### src/rtl/riscv_pkg.sv
// Shared my_riscv definitions: datapath width, ALU operation codes, base opcodes
// and the operand forwarding selector used by the execute stage.
package riscv_pkg;

  localparam int XLEN = 32;

  localparam logic [3:0] ALU_ADD  = 4'd0;
  localparam logic [3:0] ALU_SUB  = 4'd1;
  localparam logic [3:0] ALU_XOR  = 4'd2;
  localparam logic [3:0] ALU_OR   = 4'd3;
  localparam logic [3:0] ALU_AND  = 4'd4;
  localparam logic [3:0] ALU_SLL  = 4'd5;
  localparam logic [3:0] ALU_SRL  = 4'd6;
  localparam logic [3:0] ALU_SRA  = 4'd7;
  localparam logic [3:0] ALU_SLTU = 4'd8;
  localparam logic [3:0] ALU_SLT  = 4'd9;

  localparam logic [6:0] OPC_OP     = 7'b0110011;
  localparam logic [6:0] OPC_OP_IMM = 7'b0010011;
  localparam logic [6:0] OPC_LUI    = 7'b0110111;
  localparam logic [6:0] OPC_AUIPC  = 7'b0010111;
  localparam logic [6:0] OPC_LOAD   = 7'b0000011;
  localparam logic [6:0] OPC_STORE  = 7'b0100011;
  localparam logic [6:0] OPC_BRANCH = 7'b1100011;
  localparam logic [6:0] OPC_JAL    = 7'b1101111;
  localparam logic [6:0] OPC_JALR   = 7'b1100111;

  // EX/MEM is the younger result, so it wins over MEM/WB; x0 never forwards.
  function automatic logic [XLEN-1:0] fwd_sel(
    input logic [4:0]      rs,
    input logic [XLEN-1:0] rf_data,
    input logic            exm_we,
    input logic [4:0]      exm_rd,
    input logic [XLEN-1:0] exm_data,
    input logic            mwb_we,
    input logic [4:0]      mwb_rd,
    input logic [XLEN-1:0] mwb_data
  );
    if (exm_we && (exm_rd == rs) && (rs != 5'd0))      return exm_data;
    else if (mwb_we && (mwb_rd == rs) && (rs != 5'd0)) return mwb_data;
    else                                               return rf_data;
  endfunction

endpackage

### src/rtl/alu_ctrl_decode.sv
// Combinational decode of opcode/funct3/funct7b5 into the ALU code, operand
// selects, pipeline control bits and register-use flags for hazard detection.
module alu_ctrl_decode
  import riscv_pkg::*;
(
  input  logic [6:0] opcode_i,
  input  logic [2:0] funct3_i,
  input  logic       funct7b5_i,
  output logic [3:0] alu_ctrl_o,
  output logic       op1_pc_o,
  output logic       op1_zero_o,
  output logic       op2_rs2_o,
  output logic       reg_write_o,
  output logic       mem_read_o,
  output logic       mem_write_o,
  output logic       branch_o,
  output logic       uses_rs1_o,
  output logic       uses_rs2_o,
  output logic       illegal_o
);

  always_comb begin
    alu_ctrl_o  = ALU_ADD;
    op1_pc_o    = 1'b0;
    op1_zero_o  = 1'b0;
    op2_rs2_o   = 1'b0;
    reg_write_o = 1'b0;
    mem_read_o  = 1'b0;
    mem_write_o = 1'b0;
    branch_o    = 1'b0;
    uses_rs1_o  = 1'b1;
    uses_rs2_o  = 1'b0;
    illegal_o   = 1'b0;
    case (opcode_i)
      OPC_OP, OPC_OP_IMM: begin
        reg_write_o = 1'b1;
        op2_rs2_o   = (opcode_i == OPC_OP);
        uses_rs2_o  = (opcode_i == OPC_OP);
        case (funct3_i)
          3'b000:  alu_ctrl_o = ((opcode_i == OPC_OP) && funct7b5_i) ? ALU_SUB : ALU_ADD;
          3'b001:  alu_ctrl_o = ALU_SLL;
          3'b010:  alu_ctrl_o = ALU_SLT;
          3'b011:  alu_ctrl_o = ALU_SLTU;
          3'b100:  alu_ctrl_o = ALU_XOR;
          3'b101:  alu_ctrl_o = funct7b5_i ? ALU_SRA : ALU_SRL;
          3'b110:  alu_ctrl_o = ALU_OR;
          default: alu_ctrl_o = ALU_AND;
        endcase
      end
      OPC_BRANCH: begin
        branch_o   = 1'b1;
        op2_rs2_o  = 1'b1;
        uses_rs2_o = 1'b1;
        case (funct3_i[2:1])
          2'b00:   alu_ctrl_o = ALU_SUB;
          2'b10:   alu_ctrl_o = ALU_SLT;
          2'b11:   alu_ctrl_o = ALU_SLTU;
          default: alu_ctrl_o = ALU_ADD;
        endcase
      end
      OPC_LOAD: begin
        mem_read_o  = 1'b1;
        reg_write_o = 1'b1;
      end
      OPC_STORE: begin
        mem_write_o = 1'b1;
        uses_rs2_o  = 1'b1;
      end
      OPC_LUI: begin
        op1_zero_o  = 1'b1;
        reg_write_o = 1'b1;
        uses_rs1_o  = 1'b0;
      end
      OPC_AUIPC, OPC_JAL: begin
        op1_pc_o    = 1'b1;
        reg_write_o = 1'b1;
        uses_rs1_o  = 1'b0;
      end
      OPC_JALR:  reg_write_o = 1'b1;
      default:   illegal_o   = 1'b1;
    endcase
  end

endmodule

### src/rtl/id_ex_stage.sv
// ID/EX pipeline register: captures one decoded instruction, forwards operands
// into the ALU and raises a combinational load-use stall request.
module id_ex_stage
  import riscv_pkg::*;
(
  input  logic            clk,
  input  logic            rst,
  input  logic            valid_i,
  input  logic [6:0]      opcode_i,
  input  logic [2:0]      funct3_i,
  input  logic            funct7b5_i,
  input  logic [4:0]      rs1_i,
  input  logic [4:0]      rs2_i,
  input  logic [4:0]      rd_i,
  input  logic [XLEN-1:0] rs1_data_i,
  input  logic [XLEN-1:0] rs2_data_i,
  input  logic [XLEN-1:0] imm_i,
  input  logic [XLEN-1:0] pc_i,
  input  logic            stall_i,
  input  logic            flush_i,
  input  logic            exm_we_i,
  input  logic [4:0]      exm_rd_i,
  input  logic [XLEN-1:0] exm_data_i,
  input  logic            mwb_we_i,
  input  logic [4:0]      mwb_rd_i,
  input  logic [XLEN-1:0] mwb_data_i,
  output logic            valid_o,
  output logic [3:0]      alu_ctrl_o,
  output logic [XLEN-1:0] alu_in1_o,
  output logic [XLEN-1:0] alu_in2_o,
  output logic [XLEN-1:0] store_data_o,
  output logic [4:0]      rd_o,
  output logic            reg_write_o,
  output logic            mem_read_o,
  output logic            mem_write_o,
  output logic            branch_o,
  output logic [2:0]      funct3_o,
  output logic            hazard_o,
  output logic            illegal_o
);

  logic [3:0] dec_alu_ctrl;
  logic dec_op1_pc, dec_op1_zero, dec_op2_rs2, dec_reg_write, dec_mem_read;
  logic dec_mem_write, dec_branch, dec_uses_rs1, dec_uses_rs2, dec_illegal;

  alu_ctrl_decode u_decode (
    .opcode_i    (opcode_i),
    .funct3_i    (funct3_i),
    .funct7b5_i  (funct7b5_i),
    .alu_ctrl_o  (dec_alu_ctrl),
    .op1_pc_o    (dec_op1_pc),
    .op1_zero_o  (dec_op1_zero),
    .op2_rs2_o   (dec_op2_rs2),
    .reg_write_o (dec_reg_write),
    .mem_read_o  (dec_mem_read),
    .mem_write_o (dec_mem_write),
    .branch_o    (dec_branch),
    .uses_rs1_o  (dec_uses_rs1),
    .uses_rs2_o  (dec_uses_rs2),
    .illegal_o   (dec_illegal)
  );

  logic            valid_q, valid_d, op1_pc_q, op1_pc_d, op1_zero_q, op1_zero_d;
  logic            op2_rs2_q, op2_rs2_d, reg_write_q, reg_write_d, mem_read_q, mem_read_d;
  logic            mem_write_q, mem_write_d, branch_q, branch_d, illegal_q, illegal_d;
  logic [3:0]      alu_ctrl_q, alu_ctrl_d;
  logic [2:0]      funct3_q, funct3_d;
  logic [4:0]      rd_q, rd_d, rs1_q, rs1_d, rs2_q, rs2_d;
  logic [XLEN-1:0] rs1_data_q, rs1_data_d, rs2_data_q, rs2_data_d;
  logic [XLEN-1:0] imm_q, imm_d, pc_q, pc_d;
  logic            cap;
  logic [XLEN-1:0] rs1_fwd, rs2_fwd;

  assign hazard_o = valid_q & mem_read_q & (rd_q != 5'd0) & valid_i &
                    ((dec_uses_rs1 & (rs1_i == rd_q)) | (dec_uses_rs2 & (rs2_i == rd_q)));
  assign cap = valid_i & ~dec_illegal;

  // valid_o qualifies every EX output; stall_i holds the slot (valid stays as is),
  // flush_i or a load-use bubble empties it, otherwise the decode slot moves in.
  always_comb begin
    valid_d     = valid_q;
    alu_ctrl_d  = alu_ctrl_q;
    op1_pc_d    = op1_pc_q;
    op1_zero_d  = op1_zero_q;
    op2_rs2_d   = op2_rs2_q;
    reg_write_d = reg_write_q;
    mem_read_d  = mem_read_q;
    mem_write_d = mem_write_q;
    branch_d    = branch_q;
    funct3_d    = funct3_q;
    rd_d        = rd_q;
    rs1_d       = rs1_q;
    rs2_d       = rs2_q;
    rs1_data_d  = rs1_data_q;
    rs2_data_d  = rs2_data_q;
    imm_d       = imm_q;
    pc_d        = pc_q;
    illegal_d   = 1'b0;
    if (flush_i || (!stall_i && hazard_o)) begin
      valid_d     = 1'b0;
      alu_ctrl_d  = ALU_ADD;
      op1_pc_d    = 1'b0;
      op1_zero_d  = 1'b0;
      op2_rs2_d   = 1'b0;
      reg_write_d = 1'b0;
      mem_read_d  = 1'b0;
      mem_write_d = 1'b0;
      branch_d    = 1'b0;
    end else if (!stall_i) begin
      valid_d     = cap;
      alu_ctrl_d  = cap ? dec_alu_ctrl : ALU_ADD;
      op1_pc_d    = cap & dec_op1_pc;
      op1_zero_d  = cap & dec_op1_zero;
      op2_rs2_d   = cap & dec_op2_rs2;
      reg_write_d = cap & dec_reg_write & (rd_i != 5'd0);
      mem_read_d  = cap & dec_mem_read;
      mem_write_d = cap & dec_mem_write;
      branch_d    = cap & dec_branch;
      funct3_d    = funct3_i;
      rd_d        = rd_i;
      rs1_d       = rs1_i;
      rs2_d       = rs2_i;
      rs1_data_d  = rs1_data_i;
      rs2_data_d  = rs2_data_i;
      imm_d       = imm_i;
      pc_d        = pc_i;
      illegal_d   = valid_i & dec_illegal;
    end
  end

  always_ff @(posedge clk) begin
    if (rst) begin
      valid_q <= 1'b0;  alu_ctrl_q <= ALU_ADD; op1_pc_q <= 1'b0;  op1_zero_q <= 1'b0;
      op2_rs2_q <= 1'b0; reg_write_q <= 1'b0; mem_read_q <= 1'b0; mem_write_q <= 1'b0;
      branch_q <= 1'b0; funct3_q <= 3'd0;    rd_q <= 5'd0;       rs1_q <= 5'd0;
      rs2_q <= 5'd0;    rs1_data_q <= '0;    rs2_data_q <= '0;   imm_q <= '0;
      pc_q <= '0;       illegal_q <= 1'b0;
    end else begin
      valid_q <= valid_d;  alu_ctrl_q <= alu_ctrl_d; op1_pc_q <= op1_pc_d;
      op1_zero_q <= op1_zero_d; op2_rs2_q <= op2_rs2_d; reg_write_q <= reg_write_d;
      mem_read_q <= mem_read_d; mem_write_q <= mem_write_d; branch_q <= branch_d;
      funct3_q <= funct3_d; rd_q <= rd_d; rs1_q <= rs1_d; rs2_q <= rs2_d;
      rs1_data_q <= rs1_data_d; rs2_data_q <= rs2_data_d; imm_q <= imm_d;
      pc_q <= pc_d; illegal_q <= illegal_d;
    end
  end

  assign rs1_fwd = fwd_sel(rs1_q, rs1_data_q, exm_we_i, exm_rd_i, exm_data_i,
                           mwb_we_i, mwb_rd_i, mwb_data_i);
  assign rs2_fwd = fwd_sel(rs2_q, rs2_data_q, exm_we_i, exm_rd_i, exm_data_i,
                           mwb_we_i, mwb_rd_i, mwb_data_i);

  assign valid_o      = valid_q;
  assign alu_ctrl_o   = alu_ctrl_q;
  assign alu_in1_o    = op1_pc_q ? pc_q : (op1_zero_q ? '0 : rs1_fwd);
  assign alu_in2_o    = op2_rs2_q ? rs2_fwd : imm_q;
  assign store_data_o = rs2_fwd;
  assign rd_o         = rd_q;
  assign reg_write_o  = reg_write_q;
  assign mem_read_o   = mem_read_q;
  assign mem_write_o  = mem_write_q;
  assign branch_o     = branch_q;
  assign funct3_o     = funct3_q;
  assign illegal_o    = illegal_q;

endmodule

### config.mk
export PLATFORM = ihp-sg13g2
export DESIGN_NAME = id_ex_stage
export DESIGN_NICKNAME = d
export VERILOG_FILES = /design/src/rtl/riscv_pkg.sv /design/src/rtl/alu_ctrl_decode.sv /design/src/rtl/id_ex_stage.sv
export SDC_FILE = /design/constraint.sdc
export NUM_CORES = 1
export LEC_CHECK = 0
export BUFFER_PORTS_ARGS = -buffer_cell sg13g2_buf_2
export CORE_ASPECT_RATIO = 0.75
export CORE_MARGIN = 22
export CORE_UTILIZATION = 55
export DETAILED_ROUTE_END_ITERATION = 12
export PLACE_DENSITY = 0.94
export SLEW_MARGIN = 20
export SYNTH_ARGS = -nofsm -noshare
export SYNTH_HDL_FRONTEND = slang
export SYNTH_SLANG_ARGS = --single-unit
### constraint.sdc
create_clock -name clk -period 2.83 [get_ports clk]
set_clock_uncertainty 0.05 [all_clocks]
set_input_delay 0.566 -clock clk [delete_from_list [all_inputs] [get_ports clk]]
set_output_delay 0.566 -clock clk [all_outputs]
set_load 0.01 [all_outputs]
==> metrics.yaml, run 1 <==
rsz0062_at_grt: "false"
area.sequential_sq_um: 7790
drive_gt1_share_pct: 43.0
peakVddDrop_mv: 4.37
num_rows: 43
postCtsResizedCells: 0
combPwrFrac_pct: 10.0
routedWlPerCell_um: 30.6
end_kind: "output pin"
worst_pin_slew_ns: 0.716
antenna_found_initial: 0
first_iter_violations: 471
layout-area-overhead-vs-synth_pct: 24.9
clk_latency_ns: 0.37
drv_fanout: 1
ys_top_cells_by_area: "dfrbpq_1 (40%), mux2_1 (12%), a21oi_2 (11%)"
gp_congestion: 0.646
hold_class: "reg -> reg"
layout_commonest_cell: "buf_2"
nFillCells: 1598
dp_cells: 1626
syn_area_per_cell_sq_um: 18.2
vias_per_cell: 5.59
dr.pass1.iters: 5
setup_ws_ns: 0.0980
grt_pass1_vias: 9919
nets: 1912
io_buffers: 349
setup_violations: 0
grt_pass1_wl_mm: 74.4
drcViolationCount: 0
cts_buffers: 49
h-tree-depth: 5
fin_crit_sh_pct: 96.5
antenna_cells: 0
final_cell_mix: "buf_2 (364), dfrbpq_1 (159), tiehi (159), a21oi_2 (144), nand2_2 (140)"
yosysSeqAreaShare_pct: 39.6
synth_area_leader_cell: "dfrbpq_1"
ctsHoldBuffers: 0
cp_data_required_time_ns: 2.21
power_frac_seq_pct: 50.9
swShare_pct: 18.3
slew_headroom_pct: 71.5
pin_count: 350
dp_worst_setup_slack_ns: 0.0908
synth_cell_types: 34
ant_nets: 0
postLayoutCoreUtil_pct: 69.3
crit_arrival_ns: 2.12
fin_crit_ns: 2.73
total_power_mw: 6.29
path_max_fanout: 7
synth_top_area_share_pct: 39.6
grt_overflow_total: 0
fmax_mhz: 366
ys.warnings.count: 1
clock-sinks: 159
stdcell_count: 1676
hold_violations: 0
intPower_mw: 5.14
crit_type: "in -> out"
fp.dieH_um: 208
holdWs_ns: 0.258
totalNegativeSetupSlack_ns: 0
synth_seq_cells: 159
power.density_nw_per_um2: 256
cts_setup_buffers: 0
slew_violations: 0
finalWirelength_mm: 51.2
violations: "max-fanout violations"
grt_max_degree: 17
start_util_pct: 55.5
cp-start-kind: "input pin"
syn-cell-area_sq_um: 19600
multiInputGateArea_sq_um: 9860
p_leak_nw: 877
cts_root_buf: "buf_8"
clk_path_buf_depth: 3
clk_pin_slew_ns: 0.02
grt_usage_pct: 12.1
synthCells: 1080
core_region_area_sq_um: 35400
clkPwrFrac_pct: 39.1
maxCapViolations: 0
dpl_cell_area_sq_um: 23000
n_tap_cell: 0
cts_tree: "done"
postLayoutCellArea_sq_um: 24500
vias: 9371
status: "finished with violations"
dieArea_sq_um: 54500
p_sw_mw: 1.15
die_x_um: 262
dp_hpwl_mm: 42.6
state kept, by name (all words and copies together) (netlist names):
signal,flops
branch_o,1
op1_zero_q,1
valid_o,1
rd_o,5
mem_write_o,1
imm_q,32
rs2_q,5
reg_write_o,1
rs1_q,5
op2_rs2_q,1
mem_read_o,1
op1_pc_q,1
funct3_o,3
pc_q,32
alu_ctrl_o,4
rs1_data_q,32
illegal_o,1
rs2_data_q,32
cell families after synthesis:
kind of cell           after synthesis  synth area share, %
AO/OA/AOI/OAI                      236                 15.0
XOR/XNOR                            30                 2.22
buffers and inverters               94                 10.1
flip-flops                         159                 39.6
multiplexers                       128                 11.8
other                                1               0.0369
AND/OR/NAND/NOR                    432                 21.1
synthesized netlist by cell type (all sizes together):
cell and instances:
nor2 51, tiehi 1, inv 4, and4 1
mux2 128, a221oi 1, buf 90, nand3b 3
nand2 188, nand3 8, xnor2 14, nor3 3
nor4 10, and3 1, nand2b 153, xor2 16
nand4 6, and2 4, a21oi 155, o21ai 71
a21o 1, nor2b 3, a22oi 8, dfrbpq 159
or2 1
power groups by stage:
| stage | registers [mW] | logic (mW) | clock network (mW) |
|---|---|---|---|
| floorplan | 3.21 | 0.440 | 0 |
| global placement | 3.22 | 0.594 | 0 |
| detailed placement | 3.23 | 0.614 | 0 |
| CTS | 3.20 | 0.620 | 2.46 |
| global route | 3.21 | 0.678 | 2.56 |
| finish | 3.20 | 0.630 | 2.46 |
layer usage:
layer,track usage [%],up-vias,wire (um)
Metal1,-,4794,-
Metal2,29.7,4291,26500
Metal3,19.5,280,22600
Metal4,0.564,6,1980
Metal5,0.0633,-,129
layout make-up:
class | instances | share of cell area, %
clock buffers | 49 | 6.13
clock inverters | 1 | 0.0222
inverters | 4 | 0.0888
multi-input cells | 826 | 40.2
flip-flops and latches | 159 | 31.8
tie cells | 159 | 4.70
repair buffers | 478 | 17.1
final timing paths:
kind	startpoint	to	slack, ns	cells past startpoint
hold / removal	alu_ctrl_o[2]	alu_ctrl_o[2]	0.26	2
setup reg to reg	rd_o[0]	pc_q[5]	0.49	10
hold reg to reg	alu_ctrl_o[2]	alu_ctrl_o[2]	0.26	2
setup / recovery	mwb_rd_i[3]	alu_in2_o[11]	0.1	10
critical path, stage by stage:
cell	delay (ns)
buf_2	0.07
xor2_1	0.10
nor4_1	0.23
nand4_1	0.20
buf_2	0.21
buf_1	0.17
mux2_1	0.17
mux2_1	0.14
mux2_1	0.15
buf_2	0.10
Note: power is estimated with default switching activity, not from simulation.
==> run 2: changes to the inputs <==
--- a/config.mk
+++ b/config.mk
@@ -10,7 +10,7 @@
 export CORE_MARGIN = 22
 export CORE_UTILIZATION = 55
 export DETAILED_ROUTE_END_ITERATION = 12
-export PLACE_DENSITY = 0.94
+export PLACE_DENSITY = 0.87
 export SLEW_MARGIN = 20
 export SYNTH_ARGS = -nofsm -noshare
 export SYNTH_HDL_FRONTEND = slang
==> metrics.yaml, run 2 (same netlist as run 1, synthesis figures left out) <==
power.density_nw_per_um2: 257  # was 256 nW/um^2
grt-busiest-layer: "Metal2"  # unchanged
pin_count: 350  # unchanged
p_sw_mw: 1.16  # was 1.15 mW
end_kind: "output pin"  # unchanged
antenna_cells: 0  # unchanged
crit_type: "reg -> out"  # was in -> out
fp.dieH_um: 208  # unchanged
finalWirelength_mm: 51.1  # was 51.2 mm
nFillCells: 1657  # was 1,598
routedWlPerCell_um: 30.5  # was 30.6 um
grtUsagemetal4_pct: 0.319  # was 0.564%
dr.pass1.iters: 5  # unchanged
globalRoutemetal2Util_pct: 29.5  # was 29.7%
cts_buffers: 49  # unchanged
drive_gt1_share_pct: 42.6  # was 43.0%
h-tree-depth: 5  # unchanged
cp_cell_sequence: "xor2_1 -> nor4_1 -> and4_1 -> buf_1 -> nor2_1 -> o21ai_1 -> buf_2"  # was buf_2 -> xor2_1 -> nor4_1 -> nand4_1 -> buf_2 -> buf_1 -> mux2_1 -> mux2_1 -> mux2_1 -> buf_2
vias_per_cell: 5.68  # was 5.59
fin_crit_sh_pct: 94.5  # was 96.5%
final_cell_mix: "buf_2 (358), dfrbpq_1 (159), tiehi (159), a21oi_2 (144), nand2_2 (140)"  # was buf_2 (364), dfrbpq_1 (159), tiehi (159), a21oi_2 (144), nand2_2 (140)
grt_usage_pct: 12.1  # about the same
ant_nets: 0  # unchanged
clk_path_buf_depth: 3  # unchanged
hold_violations: 0  # unchanged
combPwrFrac_pct: 9.9  # was 10.0%
crit_arrival_ns: 2.06  # was 2.12 ns
grt_pass1_wl_mm: 73.9  # was 74.4 mm
rsz0062_at_grt: "false"  # unchanged
start_util_pct: 55.5  # unchanged
clk_latency_ns: 0.37  # about the same
violations: "max-fanout violations"  # unchanged
fmax_mhz: 374  # was 366 MHz
cts_root_buf: "buf_8"  # unchanged
ff2ff_setup_slack_ns: 0.84  # was 0.49 ns
num_rows: 43  # unchanged
area.sequential_sq_um: 7790  # unchanged
fin_crit_ns: 2.67  # was 2.73 ns
p_leak_nw: 863  # was 877 nW
drcViolationCount: 0  # unchanged
worst_pin_slew_ns: 0.557  # was 0.716 ns
grt_max_degree: 17  # unchanged
slew_violations: 0  # unchanged
clk_pin_slew_ns: 0.03  # was 0.02 ns
core_region_area_sq_um: 35400  # unchanged
holdWs_ns: 0.259  # was 0.258 ns
drv_fanout: 1  # unchanged
intPower_mw: 5.14  # about the same
cts_tree: "done"  # unchanged
totalNegativeSetupSlack_ns: 0  # unchanged
layout-area-overhead-vs-synth_pct: 24.8  # was 24.9%
hold_class: "reg -> reg"  # unchanged
swShare_pct: 18.4  # was 18.3%
cts_setup_buffers: 0  # unchanged
cp_data_required_time_ns: 2.21  # about the same
gp_congestion: 0.647  # was 0.646
peakVddDrop_mv: 4.65  # was 4.37 mV
antenna_found_initial: 0  # unchanged
postCtsResizedCells: 0  # unchanged
power_frac_seq_pct: 50.9  # about the same
clock-sinks: 159  # unchanged
cp-start-kind: "register"  # was input pin
dp_hpwl_mm: 42.2  # was 42.6 mm
n_tap_cell: 0  # unchanged
slew_headroom_pct: 77.8  # was 71.5%
nets: 1913  # was 1,912
clkPwrFrac_pct: 39.2  # was 39.1%
layout_commonest_cell: "buf_2"  # unchanged
dieArea_sq_um: 54500  # unchanged
vias: 9519  # was 9,371
crit_path_top_delay_cell: "and4_1"  # was nor4_1
multiInputGateArea_sq_um: 9880  # was 9860 sq um
io_buffers: 349  # unchanged
critPathMaxStageDelay_ns: 0.47  # was 0.23 ns
setup_violations: 0  # unchanged
path_delay_family: "simple AND/OR/NAND/NOR gates"  # was buffers and inverters
crit_buf_inv: 2  # was 4
grt_pass1_vias: 9911  # was 9,919
die_x_um: 262  # unchanged
maxCapViolations: 0  # unchanged
status: "finished with violations"  # unchanged
ctsHoldBuffers: 0  # unchanged
first_iter_violations: 454  # was 471
path_max_fanout: 8  # was 7
metal3_usage_pct: 19.7  # was 19.5%
grt_overflow_total: 0  # unchanged
[run 2: final timing paths]
kind | startpoint | endpoint | cells past startpoint
min reg2reg | alu_ctrl_o[1] | alu_ctrl_o[1] | 2
max | rs1_q[4] | alu_in1_o[14] | 7
max reg2reg | rd_o[0] | imm_q[29] | 10
min | alu_ctrl_o[1] | alu_ctrl_o[1] | 2
[run 2: area by class of cell]
class,instances,share of cell area (%)
clock buffers,49,6.14
clock inverters,1,0.0222
inverters,4,0.0888
multi-input cells,826,40.3
flip-flops and latches,159,31.8
tie cells,159,4.71
repair buffers,479,17.0
[run 2: metal layers]
metal	vias to the layer above	wire, um
Metal1	4811	-
Metal4	2	1590
Metal5	-	31
Metal3	272	23000
Metal2	4434	26500
[run 2: tightest hold or removal path: stages, from the launching register on]
cell      delay, ns
dfrbpq_1       0.17
nand2_1        0.04
a21oi_1        0.06
[run 2: power by group through the flow]
stage          clock network [mW]  registers (mW)  logic, mW
2_1_floorplan                   0            3.21      0.440
3_3_place_gp                    0            3.22      0.591
3_5_place_dp                    0            3.23      0.609
4_1_cts                      2.48            3.20      0.613
5_1_grt                      2.59            3.21      0.671
6_report                     2.47            3.20      0.624
[run 2: through the flow]
| stage | std cells | util, % | setup slack, ns | total power, mW | instance area [sq um] |
|---|---|---|---|---|---|
| after global placement | 1627 | 64.9 | 0.140 | 3.81 | 23000 |
| after global routing | 1677 | 69.2 | 0.0536 | 6.47 | 24500 |
| after floorplan | 1238 | - | 0.655 | 3.65 | 20800 |
| final | 1677 | 69.2 | 0.157 | 6.29 | 24500 |
| after CTS | 1677 | 69.2 | 0.0936 | 6.29 | 24500 |
| after detailed placement | 1627 | 64.9 | 0.112 | 3.83 | 23000 |
